**config.mk**
```make
export PLATFORM = asap7
export DESIGN_NAME = bullet_bank_flat
export DESIGN_NICKNAME = d
export VERILOG_FILES = /design/src/rtl/bullet_bank_if.sv /design/src/rtl/bullet_bank.sv /design/src/flat_wrapper.sv
export SDC_FILE = /design/constraint.sdc
export NUM_CORES = 1
export LEC_CHECK = 0
export BUFFER_PORTS_ARGS = -buffer_cell BUFx2_ASAP7_75t_R
export CORE_UTILIZATION = 41
export CORNER = BC
export CTS_CLUSTER_DIAMETER = 25
export DETAILED_ROUTE_END_ITERATION = 8
export HOLD_SLACK_MARGIN = 10.0
export PLACE_DENSITY = 0.72
export SYNTH_ARGS = -nofsm -noshare
export SYNTH_HDL_FRONTEND = slang
export SYNTH_SLANG_ARGS = --single-unit
```
**constraint.sdc**
```tcl
# times in ps, capacitances in fF
create_clock -name clk -period 420 [get_ports clk]
set_input_delay 42 -clock clk [delete_from_list [all_inputs] [get_ports clk]]
set_output_delay 42 -clock clk [all_outputs]
set_load 0.5 [all_outputs]
```
**src/rtl/bullet_bank_if.sv**
```systemverilog
// Signal bundle between the bullet engine and its neighbours: the game-phase
// controller and collision checker drive it, the VGA renderer reads it.
interface bullet_bank_if #(
    parameter int NUM_BULLETS = 4,
    parameter int COORD_W     = 8,
    parameter int SIZE_W      = 8
);
    logic                              isRun;
    logic [3*NUM_BULLETS-1:0]          index;
    logic [NUM_BULLETS-1:0]            isCollide;
    logic [2*COORD_W*NUM_BULLETS-1:0]  position;
    logic [2*SIZE_W*NUM_BULLETS-1:0]   size;
    logic [3*NUM_BULLETS-1:0]          color;
    logic [NUM_BULLETS-1:0]            isRender;
    logic [NUM_BULLETS-1:0]            hitPulse;
    logic [7:0]                        hitCount;

    // Game side: controller and collision checker drive, renderer reads.
    modport master (
        output isRun, index, isCollide,
        input  position, size, color, isRender, hitPulse, hitCount
    );

    // Bullet engine side.
    modport slave (
        input  isRun, index, isCollide,
        output position, size, color, isRender, hitPulse, hitCount
    );
endinterface

```
**src/rtl/bullet_bank.sv**
```systemverilog
// Multi-channel bullet engine: each channel spawns from a pattern table,
// moves on a shared tick with arena wrap-around, and goes dark for a fixed
// number of ticks after a hit before respawning.
module bullet_bank #(
    parameter int NUM_BULLETS   = 4,
    parameter int COORD_W       = 8,
    parameter int SIZE_W        = 8,
    parameter int TICK_DIV      = 4,
    parameter int ARENA_MIN     = 0,
    parameter int ARENA_MAX     = 200,
    parameter int RESPAWN_TICKS = 8
) (
    input  logic          clk,
    input  logic          resetN,
    bullet_bank_if.slave  bus
);
    localparam int AW = COORD_W + 2;
    localparam int PW = (TICK_DIV > 1) ? $clog2(TICK_DIV) : 1;
    localparam int RW = $clog2(RESPAWN_TICKS + 1);

    localparam logic signed [AW-1:0] MIN_S = AW'(ARENA_MIN);
    localparam logic signed [AW-1:0] MAX_S = AW'(ARENA_MAX);
    localparam logic signed [AW-1:0] ONE_S = AW'(1);

    typedef enum logic [1:0] {IDLE, ACTIVE, HIT, RESPAWN} state_t;

    typedef struct packed {
        logic [COORD_W-1:0] x;
        logic [COORD_W-1:0] y;
        logic [SIZE_W-1:0]  w;
        logic [SIZE_W-1:0]  h;
        logic [2:0]         col;
    } spawn_t;

    // Registered per-channel state
    state_t             state_q [NUM_BULLETS];
    logic [COORD_W-1:0] x_q     [NUM_BULLETS];
    logic [COORD_W-1:0] y_q     [NUM_BULLETS];
    logic [SIZE_W-1:0]  w_q     [NUM_BULLETS];
    logic [SIZE_W-1:0]  h_q     [NUM_BULLETS];
    logic [2:0]         col_q   [NUM_BULLETS];
    logic [2:0]         lidx_q  [NUM_BULLETS];
    logic [RW-1:0]      resp_q  [NUM_BULLETS];
    logic [NUM_BULLETS-1:0] render_q;
    logic [NUM_BULLETS-1:0] hit_q;
    logic [7:0]             hitcnt_q;
    logic [PW-1:0]          presc_q;

    // Next-state values
    state_t             state_d [NUM_BULLETS];
    logic [COORD_W-1:0] x_d     [NUM_BULLETS];
    logic [COORD_W-1:0] y_d     [NUM_BULLETS];
    logic [SIZE_W-1:0]  w_d     [NUM_BULLETS];
    logic [SIZE_W-1:0]  h_d     [NUM_BULLETS];
    logic [2:0]         col_d   [NUM_BULLETS];
    logic [2:0]         lidx_d  [NUM_BULLETS];
    logic [RW-1:0]      resp_d  [NUM_BULLETS];
    logic [7:0]             hitcnt_d;
    logic [PW-1:0]          presc_d;
    logic                   tick;

    // Pattern table: spawn point, size and colour for a given index/channel.
    function automatic spawn_t spawn_of(input logic [2:0] idx, input int ch);
        logic [COORD_W-1:0] lo;
        logic [COORD_W-1:0] hi;
        logic [COORD_W-1:0] off;
        spawn_t s;
        lo  = COORD_W'(ARENA_MIN);
        hi  = COORD_W'(ARENA_MAX);
        off = COORD_W'(16 * ch);
        case (idx[1:0])
            2'd0:    s = '{x: lo,       y: lo + off, w: SIZE_W'(8), h: SIZE_W'(8),  col: 3'b000};
            2'd1:    s = '{x: hi,       y: lo + off, w: SIZE_W'(8), h: SIZE_W'(8),  col: 3'b001};
            2'd2:    s = '{x: lo + off, y: lo,       w: SIZE_W'(4), h: SIZE_W'(12), col: 3'b010};
            default: s = '{x: lo + off, y: lo,       w: SIZE_W'(6), h: SIZE_W'(6),  col: 3'b000};
        endcase
        return s;
    endfunction

    function automatic logic signed [AW-1:0] vel_x(input logic [2:0] idx);
        case (idx[1:0])
            2'd0:    vel_x = AW'(2);
            2'd1:    vel_x = AW'(-2);
            2'd2:    vel_x = AW'(0);
            default: vel_x = AW'(1);
        endcase
    endfunction

    function automatic logic signed [AW-1:0] vel_y(input logic [2:0] idx);
        case (idx[1:0])
            2'd2:    vel_y = AW'(3);
            2'd3:    vel_y = AW'(1);
            default: vel_y = AW'(0);
        endcase
    endfunction

    // One axis step with wrap; landing exactly on MIN or MAX stays put.
    function automatic logic [COORD_W-1:0] step_axis(input logic [COORD_W-1:0] cur,
                                                     input logic signed [AW-1:0] vel);
        logic signed [AW-1:0] nv;
        logic signed [AW-1:0] res;
        nv = $signed({2'b00, cur}) + vel;
        if (nv > MAX_S)
            res = MIN_S + (nv - MAX_S - ONE_S);
        else if (nv < MIN_S)
            res = MAX_S - (MIN_S - nv - ONE_S);
        else
            res = nv;
        return res[COORD_W-1:0];
    endfunction

    // Shared prescaler; tick only while running so frozen state never advances.
    always_comb begin
        tick    = bus.isRun && (presc_q == PW'(TICK_DIV - 1));
        presc_d = presc_q;
        if (bus.isRun)
            presc_d = tick ? '0 : presc_q + PW'(1);
    end

    // Per-channel next-state and datapath, plus the hit accumulator.
    always_comb begin
        logic [3:0] n_hits;
        logic [8:0] sum;
        n_hits = '0;
        for (int ch = 0; ch < NUM_BULLETS; ch++) begin
            logic [2:0] idx_in;
            logic       valid;
            spawn_t     sp;
            // NOTE: every combinational output gets a default first so no path
            // through the case leaves it unassigned, which would infer a latch.
            state_d[ch] = state_q[ch];
            x_d[ch]     = x_q[ch];
            y_d[ch]     = y_q[ch];
            w_d[ch]     = w_q[ch];
            h_d[ch]     = h_q[ch];
            col_d[ch]   = col_q[ch];
            lidx_d[ch]  = lidx_q[ch];
            resp_d[ch]  = resp_q[ch];
            idx_in      = bus.index[3*ch +: 3];
            valid       = !idx_in[2];
            sp          = spawn_of(idx_in, ch);

            case (state_q[ch])
                IDLE: begin
                    if (bus.isRun && valid) begin
                        state_d[ch] = ACTIVE;
                        {x_d[ch], y_d[ch], w_d[ch], h_d[ch], col_d[ch]} = sp;
                        lidx_d[ch]  = idx_in;
                    end
                end
                ACTIVE: begin
                    if (bus.isCollide[ch]) begin
                        state_d[ch] = HIT;
                    end else if (!valid) begin
                        state_d[ch] = IDLE;
                    end else if (idx_in != lidx_q[ch]) begin
                        {x_d[ch], y_d[ch], w_d[ch], h_d[ch], col_d[ch]} = sp;
                        lidx_d[ch]  = idx_in;
                    end else if (tick) begin
                        x_d[ch] = step_axis(x_q[ch], vel_x(lidx_q[ch]));
                        y_d[ch] = step_axis(y_q[ch], vel_y(lidx_q[ch]));
                    end
                end
                HIT: begin
                    resp_d[ch]  = RW'(RESPAWN_TICKS);
                    state_d[ch] = RESPAWN;
                end
                default: begin
                    if (tick) begin
                        if (resp_q[ch] <= RW'(1)) begin
                            resp_d[ch] = '0;
                            if (valid) begin
                                state_d[ch] = ACTIVE;
                                {x_d[ch], y_d[ch], w_d[ch], h_d[ch], col_d[ch]} = sp;
                                lidx_d[ch]  = idx_in;
                            end else begin
                                state_d[ch] = IDLE;
                            end
                        end else begin
                            resp_d[ch] = resp_q[ch] - RW'(1);
                        end
                    end
                end
            endcase

            if (state_d[ch] == HIT)
                n_hits = n_hits + 4'd1;
        end
        sum      = {1'b0, hitcnt_q} + {5'b00000, n_hits};
        hitcnt_d = sum[8] ? 8'hFF : sum[7:0];
    end

    // State register; every channel register is cleared so reset fully defines outputs.
    always_ff @(posedge clk) begin
        // NOTE: sequential state uses non-blocking assignment so every register
        // samples the pre-edge values regardless of statement order.
        if (!resetN) begin
            presc_q  <= '0;
            hitcnt_q <= '0;
            render_q <= '0;
            hit_q    <= '0;
            for (int ch = 0; ch < NUM_BULLETS; ch++) begin
                state_q[ch] <= IDLE;
                x_q[ch]     <= '0;
                y_q[ch]     <= '0;
                w_q[ch]     <= '0;
                h_q[ch]     <= '0;
                col_q[ch]   <= '0;
                lidx_q[ch]  <= '0;
                resp_q[ch]  <= '0;
            end
        end else begin
            presc_q  <= presc_d;
            hitcnt_q <= hitcnt_d;
            for (int ch = 0; ch < NUM_BULLETS; ch++) begin
                state_q[ch]  <= state_d[ch];
                x_q[ch]      <= x_d[ch];
                y_q[ch]      <= y_d[ch];
                w_q[ch]      <= w_d[ch];
                h_q[ch]      <= h_d[ch];
                col_q[ch]    <= col_d[ch];
                lidx_q[ch]   <= lidx_d[ch];
                resp_q[ch]   <= resp_d[ch];
                render_q[ch] <= (state_d[ch] == ACTIVE);
                hit_q[ch]    <= (state_d[ch] == HIT);
            end
        end
    end

    // Pack registered channel state onto the output buses.
    always_comb begin
        bus.position = '0;
        bus.size     = '0;
        bus.color    = '0;
        for (int ch = 0; ch < NUM_BULLETS; ch++) begin
            bus.position[2*COORD_W*ch +: 2*COORD_W] = {x_q[ch], y_q[ch]};
            bus.size[2*SIZE_W*ch +: 2*SIZE_W]       = {w_q[ch], h_q[ch]};
            bus.color[3*ch +: 3]                    = col_q[ch];
        end
        bus.isRender = render_q;
        bus.hitPulse = hit_q;
        bus.hitCount = hitcnt_q;
    end
endmodule

```
**src/flat_wrapper.sv**
```systemverilog
// flat-port wrapper written by rule: the top's interface ports become plain ports
module bullet_bank_flat 
#(
    parameter int NUM_BULLETS   = 4,
    parameter int COORD_W       = 8,
    parameter int SIZE_W        = 8,
    parameter int TICK_DIV      = 4,
    parameter int ARENA_MIN     = 0,
    parameter int ARENA_MAX     = 200,
    parameter int RESPAWN_TICKS = 8
)
  (clk, resetN, bus_isRun, bus_index, bus_isCollide, bus_position, bus_size, bus_color, bus_isRender, bus_hitPulse, bus_hitCount);
  bullet_bank_if #(.NUM_BULLETS(NUM_BULLETS), .COORD_W(COORD_W), .SIZE_W(SIZE_W)) bus_i ();
  input  logic clk;
  input  logic resetN;
  input wire logic [$bits(bus_i.isRun)-1:0] bus_isRun;
  input wire logic [$bits(bus_i.index)-1:0] bus_index;
  input wire logic [$bits(bus_i.isCollide)-1:0] bus_isCollide;
  output wire logic [$bits(bus_i.position)-1:0] bus_position;
  output wire logic [$bits(bus_i.size)-1:0] bus_size;
  output wire logic [$bits(bus_i.color)-1:0] bus_color;
  output wire logic [$bits(bus_i.isRender)-1:0] bus_isRender;
  output wire logic [$bits(bus_i.hitPulse)-1:0] bus_hitPulse;
  output wire logic [$bits(bus_i.hitCount)-1:0] bus_hitCount;
  assign bus_i.isRun = bus_isRun;
  assign bus_i.index = bus_index;
  assign bus_i.isCollide = bus_isCollide;
  assign bus_position = bus_i.position;
  assign bus_size = bus_i.size;
  assign bus_color = bus_i.color;
  assign bus_isRender = bus_i.isRender;
  assign bus_hitPulse = bus_i.hitPulse;
  assign bus_hitCount = bus_i.hitCount;
  bullet_bank #(.NUM_BULLETS(NUM_BULLETS), .COORD_W(COORD_W), .SIZE_W(SIZE_W), .TICK_DIV(TICK_DIV), .ARENA_MIN(ARENA_MIN), .ARENA_MAX(ARENA_MAX), .RESPAWN_TICKS(RESPAWN_TICKS)) u_core (.clk(clk), .resetN(resetN), .bus(bus_i));
endmodule
```
**asap7_excerpts/config.mk**
```make
# Excerpt of asap7/config.mk
# A value set with ?= is a default, which the design's own settings replace.
export DONT_USE_CELLS          = *x1p*_ASAP7* *xp*_ASAP7*
export DONT_USE_CELLS          += SDF* ICG*
export PLACE_DENSITY ?= 0.60
export MIN_ROUTING_LAYER       ?= M2
export MIN_CLK_ROUTING_LAYER   ?= M4
export MAX_ROUTING_LAYER       ?= M7
```
**asap7_excerpts/tech.lef**
```lef
# Excerpt of asap7/lef/asap7_tech_1x_201209.lef
LAYER M2
  TYPE ROUTING ;
  DIRECTION HORIZONTAL ;
  WIDTH 0.018 ;
  PITCH 0.045 0.036 ;
END M2
LAYER M3
  TYPE ROUTING ;
  DIRECTION VERTICAL ;
  PITCH 0.036 ;
  WIDTH 0.018 ;
END M3
LAYER M4
  TYPE ROUTING ;
  DIRECTION HORIZONTAL ;
  PITCH 0.048 ;
  WIDTH 0.024 ;
END M4
LAYER M5
  TYPE ROUTING ;
  DIRECTION VERTICAL ;
  PITCH 0.048 ;
  WIDTH 0.024 ;
END M5
LAYER M6
  TYPE ROUTING ;
  DIRECTION HORIZONTAL ;
  PITCH 0.064 ;
  WIDTH 0.032 ;
END M6
LAYER M7
  TYPE ROUTING ;
  DIRECTION VERTICAL ;
  PITCH 0.064 ;
  WIDTH 0.032 ;
  TYPE ROUTING ;
  DIRECTION VERTICAL ;
END M7
# Excerpt of asap7/lef/asap7sc7p5t_28_R_1x_220121a.lef
SITE asap7sc7p5t
  CLASS CORE ;
  SIZE 0.054 BY 0.270 ;
END asap7sc7p5t
```
**asap7_excerpts/setRC.tcl**
```tcl
# Excerpt of asap7/setRC.tcl
# Resistance in kohm and capacitance in fF, per um of wire. Final timing uses extracted values instead.
set_layer_rc -layer M2 -resistance 4.62311E-02 -capacitance 1.84542E-01
set_layer_rc -layer M3 -resistance 3.63251E-02 -capacitance 1.53955E-01
set_layer_rc -layer M4 -resistance 2.03083E-02 -capacitance 1.89434E-01
set_layer_rc -layer M5 -resistance 1.93005E-02 -capacitance 1.71593E-01
set_layer_rc -layer M6 -resistance 1.18619E-02 -capacitance 1.76146E-01
set_layer_rc -layer M7 -resistance 1.25311E-02 -capacitance 1.47030E-01
set_wire_rc -signal -resistance 3.23151E-02 -capacitance 1.73323E-01
set_wire_rc -clock -resistance 5.13971E-02 -capacitance 1.44549E-01
```
**asap7_excerpts/cells.lib**
```liberty
/* Parts of the Liberty data used for synthesis and timing (excerpt, values as in the source). It
   holds, for a selection of cell families, the type with the most instances after synthesis of the
   first run. Some cells of the worst setup path after layout of the first run are included. Some of
   that path's arcs have their delay table, with only the index points near the path's slews and
   loads. Where several tables fit an arc's edges, the slowest sets its delay; tables that set no
   delay on this path are left out. Further tables are examples, with their first few index points
   only. All files have the units and conditions of the first. Everything else is left out. */
/* asap7/lib/NLDM/asap7sc7p5t_AO_RVT_FF_nldm_211120.lib.gz */
library (asap7sc7p5t_AO_RVT_FF_nldm_211120) {
  delay_model : table_lookup;
  capacitive_load_unit (1,ff);
  leakage_power_unit : "1pW";
  time_unit : "1ps";
  voltage_unit : "1V";
  input_threshold_pct_fall : 50;
  input_threshold_pct_rise : 50;
  nom_temperature : 0;
  nom_voltage : 0.77;
  output_threshold_pct_fall : 50;
  output_threshold_pct_rise : 50;
  slew_lower_threshold_pct_fall : 10;
  slew_lower_threshold_pct_rise : 10;
  slew_upper_threshold_pct_fall : 90;
  slew_upper_threshold_pct_rise : 90;
  operating_conditions (PVT_0P77V_0C) {
    process : 1;
    temperature : 0;
    voltage : 0.77;
  }
  lu_table_template (delay_template_7x7_x1) {
    variable_1 : input_net_transition;
    variable_2 : total_output_net_capacitance;
  }
  cell (AO21x1_ASAP7_75t_R) {
    area : 0.08748;
    pin (Y) {
      direction : output;
      function : "(A1 * A2) + (B)";
      max_capacitance : 46.08;
      timing () {
        related_pin : "B";
        timing_sense : positive_unate;
        timing_type : combinational;
        when : "(!A1 * A2)";
        cell_rise (delay_template_7x7_x1) {
          index_1 ("20, 40, 80");
          index_2 ("0.72, 1.44");
          values ( \
            "13.9533, 16.1035", \
            "16.7949, 18.9545", \
            "20.3276, 22.5761" \
          );
        }
      }
    }
    pin (A1) {
      direction : input;
      capacitance : 0.620008;
    }
    pin (A2) {
      direction : input;
      capacitance : 0.634173;
    }
    pin (B) {
      direction : input;
      capacitance : 0.634463;
    }
  }
}
/* asap7/lib/NLDM/asap7sc7p5t_INVBUF_RVT_FF_nldm_220122.lib.gz */
library (asap7sc7p5t_INVBUF_RVT_FF_nldm_211120) {
  power_lut_template (power_template_7x7_x1) {
    variable_1 : input_transition_time;
    variable_2 : total_output_net_capacitance;
  }
  cell (BUFx2_ASAP7_75t_R) {
    area : 0.0729;
    leakage_power () {
      value : 86.9786;
    }
    pin (Y) {
      direction : output;
      function : "A";
      max_capacitance : 92.16;
      internal_power () {
        related_pin : "A";
        rise_power (power_template_7x7_x1) {
          index_1 ("5, 10, 20");
          index_2 ("1.44, 2.88");
          values ( \
            "0.225307, 0.235589", \
            "0.218563, 0.227516", \
            "0.212837, 0.219092" \
          );
        }
      }
    }
    pin (A) {
      direction : input;
      capacitance : 0.577042;
    }
  }
  cell (INVx1_ASAP7_75t_R) {
    area : 0.04374;
    leakage_power () {
      value : 32.6162;
    }
    pin (Y) {
      direction : output;
      function : "!A";
      max_capacitance : 46.08;
    }
    pin (A) {
      direction : input;
      capacitance : 0.683716;
    }
  }
}
/* asap7/lib/NLDM/asap7sc7p5t_SIMPLE_RVT_FF_nldm_211120.lib.gz */
library (asap7sc7p5t_SIMPLE_RVT_FF_nldm_250407) {
  lu_table_template (delay_template_7x7) {
    variable_1 : input_net_transition;
    variable_2 : total_output_net_capacitance;
  }
  cell (AND2x2_ASAP7_75t_R) {
    area : 0.08748;
    pin (Y) {
      direction : output;
      function : "(A * B)";
      max_capacitance : 92.16;
      timing () {
        related_pin : "B";
        timing_sense : positive_unate;
        timing_type : combinational;
        cell_rise (delay_template_7x7) {
          index_1 ("5, 10, 20");
          index_2 ("1.44, 2.88, 5.76");
          values ( \
            "14.5526, 17.064, 21.3821", \
            "16.0074, 18.5079, 22.8394", \
            "18.674, 21.1732, 25.5252" \
          );
        }
      }
    }
    pin (A) {
      direction : input;
      capacitance : 0.565527;
    }
    pin (B) {
      direction : input;
      capacitance : 0.577011;
    }
  }
  cell (FAx1_ASAP7_75t_R) {
    area : 0.20412;
    pin (CON) {
      direction : output;
      function : "(!A * !B) + (!A * !CI) + (!B * !CI)";
      max_capacitance : 46.08;
      timing () {
        related_pin : "CI";
        timing_sense : negative_unate;
        timing_type : combinational;
        when : "(A * !B)";
        cell_fall (delay_template_7x7) {
          index_1 ("10, 20, 40");
          index_2 ("2.88, 5.76");
          values ( \
            "21.48, 33.2613", \
            "24.4997, 36.3204", \
            "30.4684, 42.4802" \
          );
        }
      }
    }
    pin (SN) {
      direction : output;
      function : "(A * B * !CI) + (A * !B * CI) + (!A * B * CI) + (!A * !B * !CI)";
      max_capacitance : 46.08;
    }
    pin (A) {
      direction : input;
      capacitance : 2.04328;
    }
    pin (B) {
      direction : input;
      capacitance : 2.24198;
    }
    pin (CI) {
      direction : input;
      capacitance : 1.65129;
    }
  }
  cell (NOR2x1_ASAP7_75t_R) {
    area : 0.08748;
    pin (Y) {
      direction : output;
      function : "(!A * !B)";
      max_capacitance : 46.08;
      timing () {
        related_pin : "B";
        timing_sense : negative_unate;
        timing_type : combinational;
        cell_rise (delay_template_7x7) {
          index_1 ("20, 40");
          index_2 ("2.88, 5.76");
          values ( \
            "16.3684, 23.8618", \
            "20.9371, 30.0901" \
          );
        }
      }
    }
    pin (A) {
      direction : input;
      capacitance : 1.08944;
    }
    pin (B) {
      direction : input;
      capacitance : 1.10419;
    }
  }
  cell (OR2x2_ASAP7_75t_R) {
    area : 0.08748;
    pin (Y) {
      direction : output;
      function : "(A) + (B)";
      max_capacitance : 92.16;
      timing () {
        related_pin : "B";
        timing_sense : positive_unate;
        timing_type : combinational;
        cell_fall (delay_template_7x7) {
          index_1 ("5, 10");
          index_2 ("1.44, 2.88, 5.76");
          values ( \
            "16.225, 18.6723, 22.7741", \
            "17.7157, 20.1673, 24.2669" \
          );
        }
      }
    }
    pin (A) {
      direction : input;
      capacitance : 0.574119;
    }
    pin (B) {
      direction : input;
      capacitance : 0.572042;
    }
  }
}
/* asap7/lib/NLDM/asap7sc7p5t_SEQ_RVT_FF_nldm_220123.lib */
library (asap7sc7p5t_SEQ_RVT_FF_nldm_220123) {
  power_lut_template (passive_power_template_7x1) {
    variable_1 : input_transition_time;
  }
  cell (DFFHQNx1_ASAP7_75t_R) {
    area : 0.2916;
    leakage_power () {
      value : 150.698;
    }
    pin (QN) {
      direction : output;
      function : "IQN";
      max_capacitance : 46.08;
    }
    pin (CLK) {
      direction : input;
      capacitance : 0.52201;
      internal_power () {
        when : "(!D * !QN)";
        fall_power (passive_power_template_7x1) {
          index_1 ("5, 10, 20");
          values ( \
            "0.729938, 0.724046, 0.718802" \
          );
        }
      }
    }
    pin (D) {
      direction : input;
      capacitance : 0.62135;
    }
    ff (IQN,IQNN) {
      clocked_on : "CLK";
      next_state : "!D";
    }
  }
}
```
After elaboration in Yosys (flattened, before gate mapping). Memory sizes are Yosys's and may differ from the RTL's. Index checks and enable logic that the tools add are counted.

Memories: 8. Bits in writable memories: 176. Register bits after elaboration: 18. Bits in latches: 0. Bits in read-only memories: 0. Word-level logic and storage cells: 535.

Memory list: u_core.h_q (words 4, bits a word 8, rd ports 4, clocked after Yosys merged registers in 0, wr ports 4, line bullet_bank.sv:40) `logic [SIZE_W-1:0] h_q [NUM_BULLETS];`; u_core.w_q (words 4, bits a word 8, rd ports 4, clocked after Yosys merged registers in 0, wr ports 4, line bullet_bank.sv:39) `logic [SIZE_W-1:0] w_q [NUM_BULLETS];`; u_core.x_q (words 4, bits a word 8, rd ports 4, clocked after Yosys merged registers in 0, wr ports 4, line bullet_bank.sv:37) `logic [COORD_W-1:0] x_q [NUM_BULLETS];`; u_core.y_q (words 4, bits a word 8, rd ports 4, clocked after Yosys merged registers in 0, wr ports 4, line bullet_bank.sv:38) `logic [COORD_W-1:0] y_q [NUM_BULLETS];`; u_core.resp_q (words 4, bits a word 4, rd ports 4, clocked after Yosys merged registers in 0, wr ports 4, line bullet_bank.sv:43) `logic [RW-1:0] resp_q [NUM_BULLETS];`; u_core.col_q (words 4, bits a word 3, rd ports 4, clocked after Yosys merged registers in 0, wr ports 4, line bullet_bank.sv:41) `logic [2:0] col_q [NUM_BULLETS];`; 2 more memories.

Equal/unequal tests: 41. Bitwise gates (word level): 32. Div/mod/pow operators: 0. Shift operators: 0. $add $sub $neg: 57. Magnitude comparators: 20. Muxes and demuxes: 348. $mul: 0. Reductions and logical operators: 25.

Operators by type and width (number): 2-to-1 mux 8 bit (153); case mux 35 bit (3 select lines) (4); 2-to-1 mux 10 bit (40); case mux 8 bit (3 select lines) (16); 2-to-1 mux 3 bit (64); subtractor 8 x 2 -> 8 bit, second input constant (16); case mux 10 bit (3 select lines) (4); adder 9 x 10 -> 10 bit (8); greater-than comparator 10 x 9 -> 1 bit, second input constant (8); less-than comparator 10 x 1 -> 1 bit, second input constant (8); case mux 3 bit (3 select lines) (8); subtractor 1 x 8 -> 8 bit, first input constant (8); subtractor 7 x 8 -> 8 bit, first input constant (8); subtractor 8 x 7 -> 8 bit, second input constant (8); 2-to-1 mux 4 bit (15); 2-to-1 mux 2 bit (25); equality test 2 bit, second input constant (21); equality test 2 x 1 -> 1 bit, second input constant (16); OR 1 bit (32); case mux 4 bit (2 select lines) (4); zero test 2 bit (12); case mux 2 bit (3 select lines) (4); less-or-equal comparator 4 x 1 -> 1 bit, second input constant (4); case mux 2 bit (2 select lines) (4); 10 further kinds (33).

Logic depth before layout (Yosys ltp). Gate-level depths: netlist of the first run. An unclocked memory read counts as a cell.

Word-level depth: 20. Depth in mapped cells: 14. Mapped depth without buffers: 13.

Least setup slack after synthesis of the first run. OpenSTA, ideal clock, no wires.

Kind: flip-flop to flip-flop. Start: memory u_core.state_q[2][0] (netlist bit). End: register u_core.hitcnt_q[4], in the netlist u_core.bus.hitCount[4]. Stages on the path, launching flop included: 13. Buffers on the path: 0. Library setup time: 15.0 ps. Data required time: 405.0 ps. Arrival time: 333.2 ps. Slack: 71.8 ps. Path through: DFFHQNx1 INVx1 AND3x1 XNOR2x2 XNOR2x2 OR2x2 FAx1 FAx1 OR3x1 OR3x1 NOR2x1 AO21x1 AND2x2.

RTL lines: start: declaration (line bullet_bank.sv:36) `state_t state_q [NUM_BULLETS];`; end signal: assignment (line bullet_bank.sv:214) `hitcnt_q <= hitcnt_d;`; end: declaration (line bullet_bank.sv:46) `logic [7:0] hitcnt_q;`.

The excerpt's cells in the synthesized netlist of the first run.
Instances and area: INVx1 (number 159, area of all instances 6.955 um^2); DFFHQNx1 (number 138, area of all instances 40.241 um^2); BUFx2 (number 109, area of all instances 7.946 um^2); NOR2x1 (number 81, area of all instances 7.086 um^2); AND2x2 (number 78, area of all instances 6.823 um^2); AO21x1 (number 70, area of all instances 6.124 um^2); OR2x2 (number 29, area of all instances 2.537 um^2); FAx1 (number 6, area of all instances 1.225 um^2); types not in the excerpt (39) (number 661, area of all instances 76.749 um^2); all cells (number 1331, area of all instances 155.685 um^2).

Slew, load and delay along the final worst setup path of the first run. Loads are pin plus wire capacitance. Wire resistance can move a delay away from a plain table lookup.

Kind: flip-flop to flip-flop. Clock arrival at the launching flip-flop: 62.4 ps.

Arc by arc: DFFHQNx1 (pins CLK->QN, edges rise->fall, input wire delay 0.0 ps, input slew 13.1 ps, fanout 6, output load 4.81 fF, arc delay 49.7 ps, arrival at the output 112.1 ps); INVx1 (pins A->Y, edges fall->rise, input wire delay 0.3 ps, input slew 35.6 ps, fanout 8, output load 7.36 fF, arc delay 33.0 ps, arrival at the output 145.4 ps); AND3x1 (pins A->Y, edges rise->rise, input wire delay 0.8 ps, input slew 50.8 ps, fanout 6, output load 4.88 fF, arc delay 37.1 ps, arrival at the output 183.2 ps); XNOR2x2 (pins A->Y, edges rise->rise, input wire delay 0.5 ps, input slew 34.9 ps, fanout 1, output load 1.14 fF, arc delay 25.6 ps, arrival at the output 209.4 ps); XNOR2x2 (pins A->Y, edges rise->fall, input wire delay 0.1 ps, input slew 9.0 ps, fanout 2, output load 1.78 fF, arc delay 26.1 ps, arrival at the output 235.5 ps); OR2x2 (pins B->Y, edges fall->fall, input wire delay 0.2 ps, input slew 9.6 ps, fanout 1, output load 1.71 fF, arc delay 18.0 ps, arrival at the output 253.7 ps); FAx1 (pins CI->CON, edges fall->rise, input wire delay 0.1 ps, input slew 8.8 ps, fanout 1, output load 1.74 fF, arc delay 20.0 ps, arrival at the output 273.9 ps); FAx1 (pins CI->CON, edges rise->fall, input wire delay 0.1 ps, input slew 36.4 ps, fanout 3, output load 3.03 fF, arc delay 29.9 ps, arrival at the output 303.9 ps); OR3x1 (pins C->Y, edges fall->fall, input wire delay 0.0 ps, input slew 41.0 ps, fanout 4, output load 3.76 fF, arc delay 34.2 ps, arrival at the output 338.1 ps); OR3x1 (pins C->Y, edges fall->fall, input wire delay 0.3 ps, input slew 24.6 ps, fanout 3, output load 3.07 fF, arc delay 30.1 ps, arrival at the output 368.5 ps); NOR2x1 (pins B->Y, edges fall->rise, input wire delay 0.4 ps, input slew 20.8 ps, fanout 6, output load 4.40 fF, arc delay 20.4 ps, arrival at the output 389.3 ps); AO21x1 (pins B->Y, edges rise->rise, input wire delay 0.2 ps, input slew 31.5 ps, fanout 1, output load 0.76 fF, arc delay 15.7 ps, arrival at the output 405.1 ps); AND2x2 (pins B->Y, edges rise->rise, input wire delay 0.1 ps, input slew 8.3 ps, fanout 1, output load 0.82 fF, arc delay 14.4 ps, arrival at the output 419.6 ps).

Arrival time: 419.7 ps. Data required time: 474.2 ps. Slack: 54.5 ps.

==> results.md, run 1 <==
* Vias in the first global route at about 11000
* Critical path class: register to register
* Io pins at 175
* Clock Sinks at 138
* Unique cell type count in the Yosys netlist at 47
* Routed WL at 3390 um
* CTS clock-pin slew for the worst setup and hold paths at approximately 13 ps
* Post-synth top area share at 25.8%
* Post-synth ARST share at 0%
* Setup TNS at 0 ps
* H-tree levels at 4
* CTS buffer count at 17
* Final net count at 1441
* Outcome: completed
* Total iterations of the first detailed-routing run at 4
* Worst-skew pair later-pin latency at 63 ps
* Core Area at around 370 um2
* DR vias at 11900
* Worst slew pin tran at 118 ps
* Largest cells by area after synthesis: DFFHQNx1 (26%), XNOR2x2 (8.0%), OA21x2 (5.7%), BUFx2 (5.1%), NOR2x1 (4.6%)
* Root buffer cell: BUFx4
* Detail Route Antenna Nets at 0
* Final critical-path share of the clock period at 87.0%
* # diodes at 0
* Area grow syn2layout at 9.10%
* Die Span X at 21.5 um
* Grt total ovfl at 0
* DP Worst Slack at 52.2 ps
* Setup ws final at 54.5 ps
* GP Congestion at between 0.5 and 0.6
* Share of cells above drive strength 1 at between 30% and 40%
* Peak Freq at 2.74 GHz
* Max_slew headroom at 63.2%
* Synth area leader: DFFHQNx1
* Port buffer count at 130
* Largest net degree at the start of global routing at 81
* PwrDens at 9490 nW/um2
* Final Hold Vio Count at 0
* Data required time at the worst endpoint at 474 ps
* #FFs+latches synth at between 100 and 150
* Initial Util at 41.8%
* Dpl cells at 1532
* Maximum vdd drop at 4430 uV
* Max Slew Vio Count at 0
* Final clock skew at 4.11 ps
* DRC Markers at 0
* Ys Warns at 1
* Fraction of the mapped netlist area in adder cells at 0.955%
* First-pass GRT wire length at 5320 um
* Postcts setup bufs at 0
* Complex-gate fraction of the synthesized area at 25.3%
* Clock Tree Buf Depth at 2
* Die area at roughly 460 um2
* Simple-gate share of the synthesized area at 26.6%
* CP arrival at 420 ps
* Worst Path Max Fanout at 8
* Max-cap violations at 0
* Site row count at 71
* Sequential share of the synthesized area at 25.8%
* Hold Path Class: input port to register
* Die span in y at 21.5 um
* Vias/cell at around 7.6
* Post-CTS Resized at 0
* XOR/XNOR Fraction of Synth Area at 10.0%
* Final setup fails at 0
* Dpl hpwl at 2510 um
* Post-synthesis cell count at 1331
* Final cell count without fillers at about 1600
* Worst setup SP type: register
* Leak pwr at 0.116 uW
* Largest family of logic cells by synthesized area: simple AND/OR/NAND/NOR gates
* GRT Total Usage at around 8.7%
* Post-layout min period at 365 ps
* CP endpoint kind: register
* Routed wire per std cell at about 2.2 um
* Iteration-0 DRC Markers at 314
* CTS tree: done
* Hold_buf cts at 7
* Post-Syn Area at approximately 160 um2
* RSZ-0062 raised after global routing: false
* Avg Cell Area, Syn at approximately 0.12 um2
* Top FF cell, synth: DFFHQNx1
## stage by stage
stage	cell area, um2	hold slack (ps)	power [uW]	util (%)
5_1_grt	170	10.7	1650	45.6
3_5_place_dp	163	40.8	961	43.6
6_report	170	12.7	1610	45.6
3_3_place_gp	163	40.2	959	43.6
2_1_floorplan	158	39.2	922	-
4_1_cts	170	10.6	1620	45.6
## power breakdown
part / switching [uW] / internal, uW
logic: 196 / 194
registers: 27.6 / 531
clock network: 219 / 444
## cell families after synthesis
kind of cell / Yosys count
compound gates: 340
flops: 138
other cells: 1
xor+xnor: 97
simple gates: 450
fa+ha+maj: 8
buf+inv: 297
## layout by cell type, fill, tap and decap left out, drive strengths merged, types with 48 or more instances in the layout
cell type,synthesis,routed
BUF,129,180
NOR2,81,81
OA21,87,87
AND2,78,78
OA211,54,54
DFFHQN,138,138
INV,168,171
OR3,70,70
AND3,73,73
XNOR2,82,82
NAND2,48,48
AO21,70,70
## cell type report
| cell class | instances | area (um2) |
|---|---|---|
| clock buffer | 28 | 6.47 |
| clock inverter | 3 | 0.277 |
| fill | 1948 | 203 |
| inverter | 168 | 7.52 |
| multi-input combinational | 895 | 97.9 |
| sequential | 138 | 40.2 |
| tap | 142 | 4.14 |
| tie | 44 | 1.92 |
| timing repair buffer | 152 | 11.4 |
## critical path: stages, from the launching register on
cell and delay [ps]:
DFFHQNx1 50, INVx1 33, AND3x1 37, XNOR2x2 26
XNOR2x2 26, OR2x2 18, FAx1 20, FAx1 30
OR3x1 34, OR3x1 30, NOR2x1 20, AO21x1 16
AND2x2 14
## per-layer routing
| metal | vias to the layer above | part of all wire [%] | track usage [%] | wire [um] |
|---|---|---|---|---|
| M4 | 122 | 8.8 | 2.60 | 298 |
| M1 | 4634 | - | - | - |
| M3 | 692 | 49 | 17.6 | 1660 |
| M2 | 6470 | 39 | 20.0 | 1330 |
| M7 | - | 0 | 0 | 0 |
| M6 | 0 | 0 | 0 | 0 |
| M5 | 0 | 3.0 | 2.08 | 103 |
## path summary, 6_finish.rpt
check | startpoint | to | slack, ps | cells past startpoint
worst max-delay path | u_core.state_q[2][0] | u_core.bus.hitCount[4] | 55 | 12
worst max register to register | u_core.state_q[2][0] | u_core.bus.hitCount[4] | 55 | 12
worst min register to register | u_core.bus.hitCount[7] | u_core.bus.hitCount[7] | 41 | 1
worst min-delay path | bus_index[0] | u_core.col_q[0][1] | 13 | 4
## sequential cells by signal (all words and copies together) (netlist names)
signal,count
u_core.bus.hitPulse,4
u_core.lidx_q,8
u_core.state_q,8
u_core.col_q,8
u_core.y_q,32
u_core.bus.hitCount,8
u_core.w_q,10
u_core.presc_q,2
u_core.h_q,6
u_core.x_q,32
u_core.resp_q,16
u_core.bus.isRender,4
## cells in the mapped netlist, drive strengths merged (4+ instances only)
cell type  instances
OA31               4
INV              168
OR4               26
OA21              87
OAI21             28
OAI22              8
BUF              129
AO221              9
OR2               29
NOR2              81
AOI211             7
AND4              15
AOI22              6
AND2              78
AOI21             15
AO32              23
OR5                6
AND5              13
NOR3               5
AO31               4
FA                 6
OA22               4
XOR2              15
AO22              10
AND3              73
AO21              70
DFFHQN           138
NAND2             48
XNOR2             82
OA211             54
NAND3              6
OR3               70
No activity file was read; power rests on OpenSTA's default activity.
==> run 2, diff against run 1 <==
--- a/config.mk
+++ b/config.mk
@@ -12,6 +12,7 @@
 export DETAILED_ROUTE_END_ITERATION = 8
 export HOLD_SLACK_MARGIN = 10.0
 export PLACE_DENSITY = 0.72
+export RECOVER_POWER = 100
 export SYNTH_ARGS = -nofsm -noshare
 export SYNTH_HDL_FRONTEND = slang
 export SYNTH_SLANG_ARGS = --single-unit
==> run 2 against run 1 <==
Effect of this change:
- non-clock buffer count unchanged
- sequential power about the same
- count of clock-buffer cells in the layout stayed put
- via count fell by 0.14%
- clock power hardly changed
- worst hold slack got worse by 0.079 ps
- routed wire length is 0.27% lower
- setup slack worse by 11 ps
- critical path type unchanged
- critical endpoint is now u_core.y_q[2][5]
==> results.md, run 2 (synthesized netlist as in run 1, its figures left out) <==
* Final critical-path share of the clock period at 89.6% (was 87.0%)
* Design Area, Final at 170 um2 (about the same)
* Post-layout min period at 377 ps (was 365 ps)
* CTS clock-pin slew for the worst setup and hold paths at 13 ps (about the same)
* Worst Path Max Fanout at 11 (was 8)
* CP most frequent cell: OA211x2
* Setup TNS at 0 ps (unchanged)
* CP max stage delay at 86 ps (was 50 ps)
* Port buffer count at 130 (unchanged)
* CP arrival at 430 ps (was 420 ps)
* RSZ-0062 raised after global routing: false (unchanged)
* Critical path class: register to register (unchanged)
* Peak Freq at 2.66 GHz (was 2.74 GHz)
* Dpl cells at 1532 (unchanged)
* Worst setup SP type: register (unchanged)
* Vias in the first global route at 10800 (unchanged)
* Top Registers: u_core.x_q (32), u_core.y_q (32), u_core.resp_q (16) (unchanged)
* Worst slew pin tran at 206 ps (was 118 ps)
* Die span in y at 21.5 um (unchanged)
* First-pass GRT wire length at 5320 um (unchanged)
* Core Area at 373 um2 (unchanged)
* Final net count at 1441 (unchanged)
* GP Congestion at 0.595 (unchanged)
* Buffers plus inverters on the worst setup path at 1 (unchanged)
* Clock Tree Buf Depth at 2 (unchanged)
* CP max-delay cell: FAx1 (was DFFHQNx1)
* Max Slew Vio Count at 0 (unchanged)
* DRC Markers at 0 (unchanged)
* Initial Util at 41.8% (unchanged)
* Dpl hpwl at 2510 um (unchanged)
* Final Hold Vio Count at 0 (unchanged)
* Clock Sinks at 138 (unchanged)
* Leak pwr at 0.115 uW (was 0.116 uW)
* Site row count at 71 (unchanged)
* DP Worst Slack at 52.2 ps (unchanged)
* Final clock skew at 4.11 ps (about the same)
* Hold Path Class: input port to register (unchanged)
* CTS buffer count at 17 (unchanged)
* Total iterations of the first detailed-routing run at 4 (unchanged)
* Worst path cell trace: INVx1 > AND2x2 > FAx1 > AO211x2 > OA31x2 > NAND2x1 > OA211x2 > OR4x1 > OA211x2 > OAI21x1 > AO32x1 (was INVx1 > AND3x1 > XNOR2x2 > XNOR2x2 > OR2x2 > FAx1 > FAx1 > OR3x1 > OR3x1 > NOR2x1 > AO21x1 > AND2x2)
* Largest net degree at the start of global routing at 81 (unchanged)
* Iteration-0 DRC Markers at 309 (was 314)
* Max_slew headroom at 35.6% (was 63.2%)
* CP endpoint kind: register (unchanged)
* Area grow syn2layout at 8.89% (was 9.10%)
* Maximum vdd drop at 4430 uV (about the same)
* Share of cells above drive strength 1 at 38.3% (was 38.9%)
* Final setup fails at 0 (unchanged)
* Die area at 462 um2 (unchanged)
* Postcts setup bufs at 0 (unchanged)
* Routed WL at 3390 um (about the same)
* Commonest non-fill, non-tap cell in the layout: INVx1 (unchanged)
* Crit path max-delay family: compound AO/OA/AOI/OAI gates (was simple AND/OR/NAND/NOR gates)
* Worst-skew pair later-pin latency at 63 ps (about the same)
* Max-cap violations at 0 (unchanged)
* Root buffer cell: BUFx4 (unchanged)
* Die Span X at 21.5 um (unchanged)
* Final cell count without fillers at 1570 (unchanged)
* Data required time at the worst endpoint at 473 ps (was 474 ps)
* Area of placed instances at 163 um2 (unchanged)
* H-tree levels at 4 (unchanged)
* Outcome: completed (unchanged)
* # diodes at 0 (unchanged)
* Io pins at 175 (unchanged)
* Grt total ovfl at 0 (unchanged)
* GRT Total Usage at 8.70% (unchanged)
* DR vias at 11900 (about the same)
* Commonest non-fill, non-tap cells in the layout: INVx1 (167), BUFx2 (142), DFFHQNx1 (138) (was INVx1 (159), BUFx2 (138), DFFHQNx1 (138))
* Routed wire per std cell at 2.16 um (about the same)
* Detail Route Antenna Nets at 0 (unchanged)
* PwrDens at 9500 nW/um2 (was 9490 nW/um2)
* Vias/cell at 7.58 (was 7.59)
* CTS tree: done (unchanged)
* Setup ws final at 43.5 ps (was 54.5 ps)
## run 2: changes by cell type in the layout (fill, tap and decap cells not counted)
cell,previous run,this run
INVx5,3,2
NAND2x2,1,0
INVx2,8,1
BUFx3,14,11
INVx1,159,167
BUFx2,138,142
NAND2x1,47,48
BUFx6f,1,0
## run 2: power by group
group | total, uW | switching [uW] | leakage (uW) | internal [uW]
Sequential | 558 | 26.9 | 0.0226 | 531
Clock | 663 | 219 | 0.00652 | 444
Combinational | 389 | 195 | 0.0864 | 194
## run 2: what timing repair did
item / 4_1_cts / 5_1_grt
hold buffers: 7 / 0
endpoints found under the hold margin: 5 / 0
gates resized for setup: 0 / 0
## run 2: worst paths after layout
check	startpoint	slack (ps)	depth (start not counted)	endpoint
hold reg to reg	u_core.bus.hitCount[7]	41	1	u_core.bus.hitCount[7]
setup / recovery	u_core.h_q[0][18]	43	11	u_core.y_q[2][5]
setup reg to reg	u_core.h_q[0][18]	43	11	u_core.y_q[2][5]
hold / removal	bus_index[0]	13	4	u_core.col_q[0][1]
## run 2: area by class of cell
class	instances	area, um2
Timing Repair Buffer	152	11.2
Multi-Input combinational cell	895	97.9
Tap cell	142	4.14
Clock buffer	28	6.47
Clock inverter	3	0.277
Fill cell	1957	203
Tie cell	44	1.92
Sequential cell	138	40.2
Inverter	168	7.36
## run 2: through the flow
step / hold WS, ps / total power [uW] / utilization, %
detailed placement: 40.8 / 961 / 43.6
global placement: 40.2 / 959 / 43.6
finish: 12.7 / 1610 / 45.5
global route: 10.7 / 1650 / 45.5
floorplan: 39.2 / 922 / -
CTS: 10.6 / 1620 / 45.6
## run 2: metal layers
layer / vias to the layer above / GRT usage, % / routed length, um
M1: 4634 / - / -
M2: 6432 / 20.0 / 1320
M3: 709 / 17.6 / 1650
M4: 126 / 2.60 / 302
M5: 0 / 2.08 / 105
M6: 0 / 0 / 0
M7: - / 0 / 0
## run 2: tightest hold or removal path: stages
cell,delay [ps]
BUFx2,15
OR3x1,12
OA21x2,13
NOR2x1,6
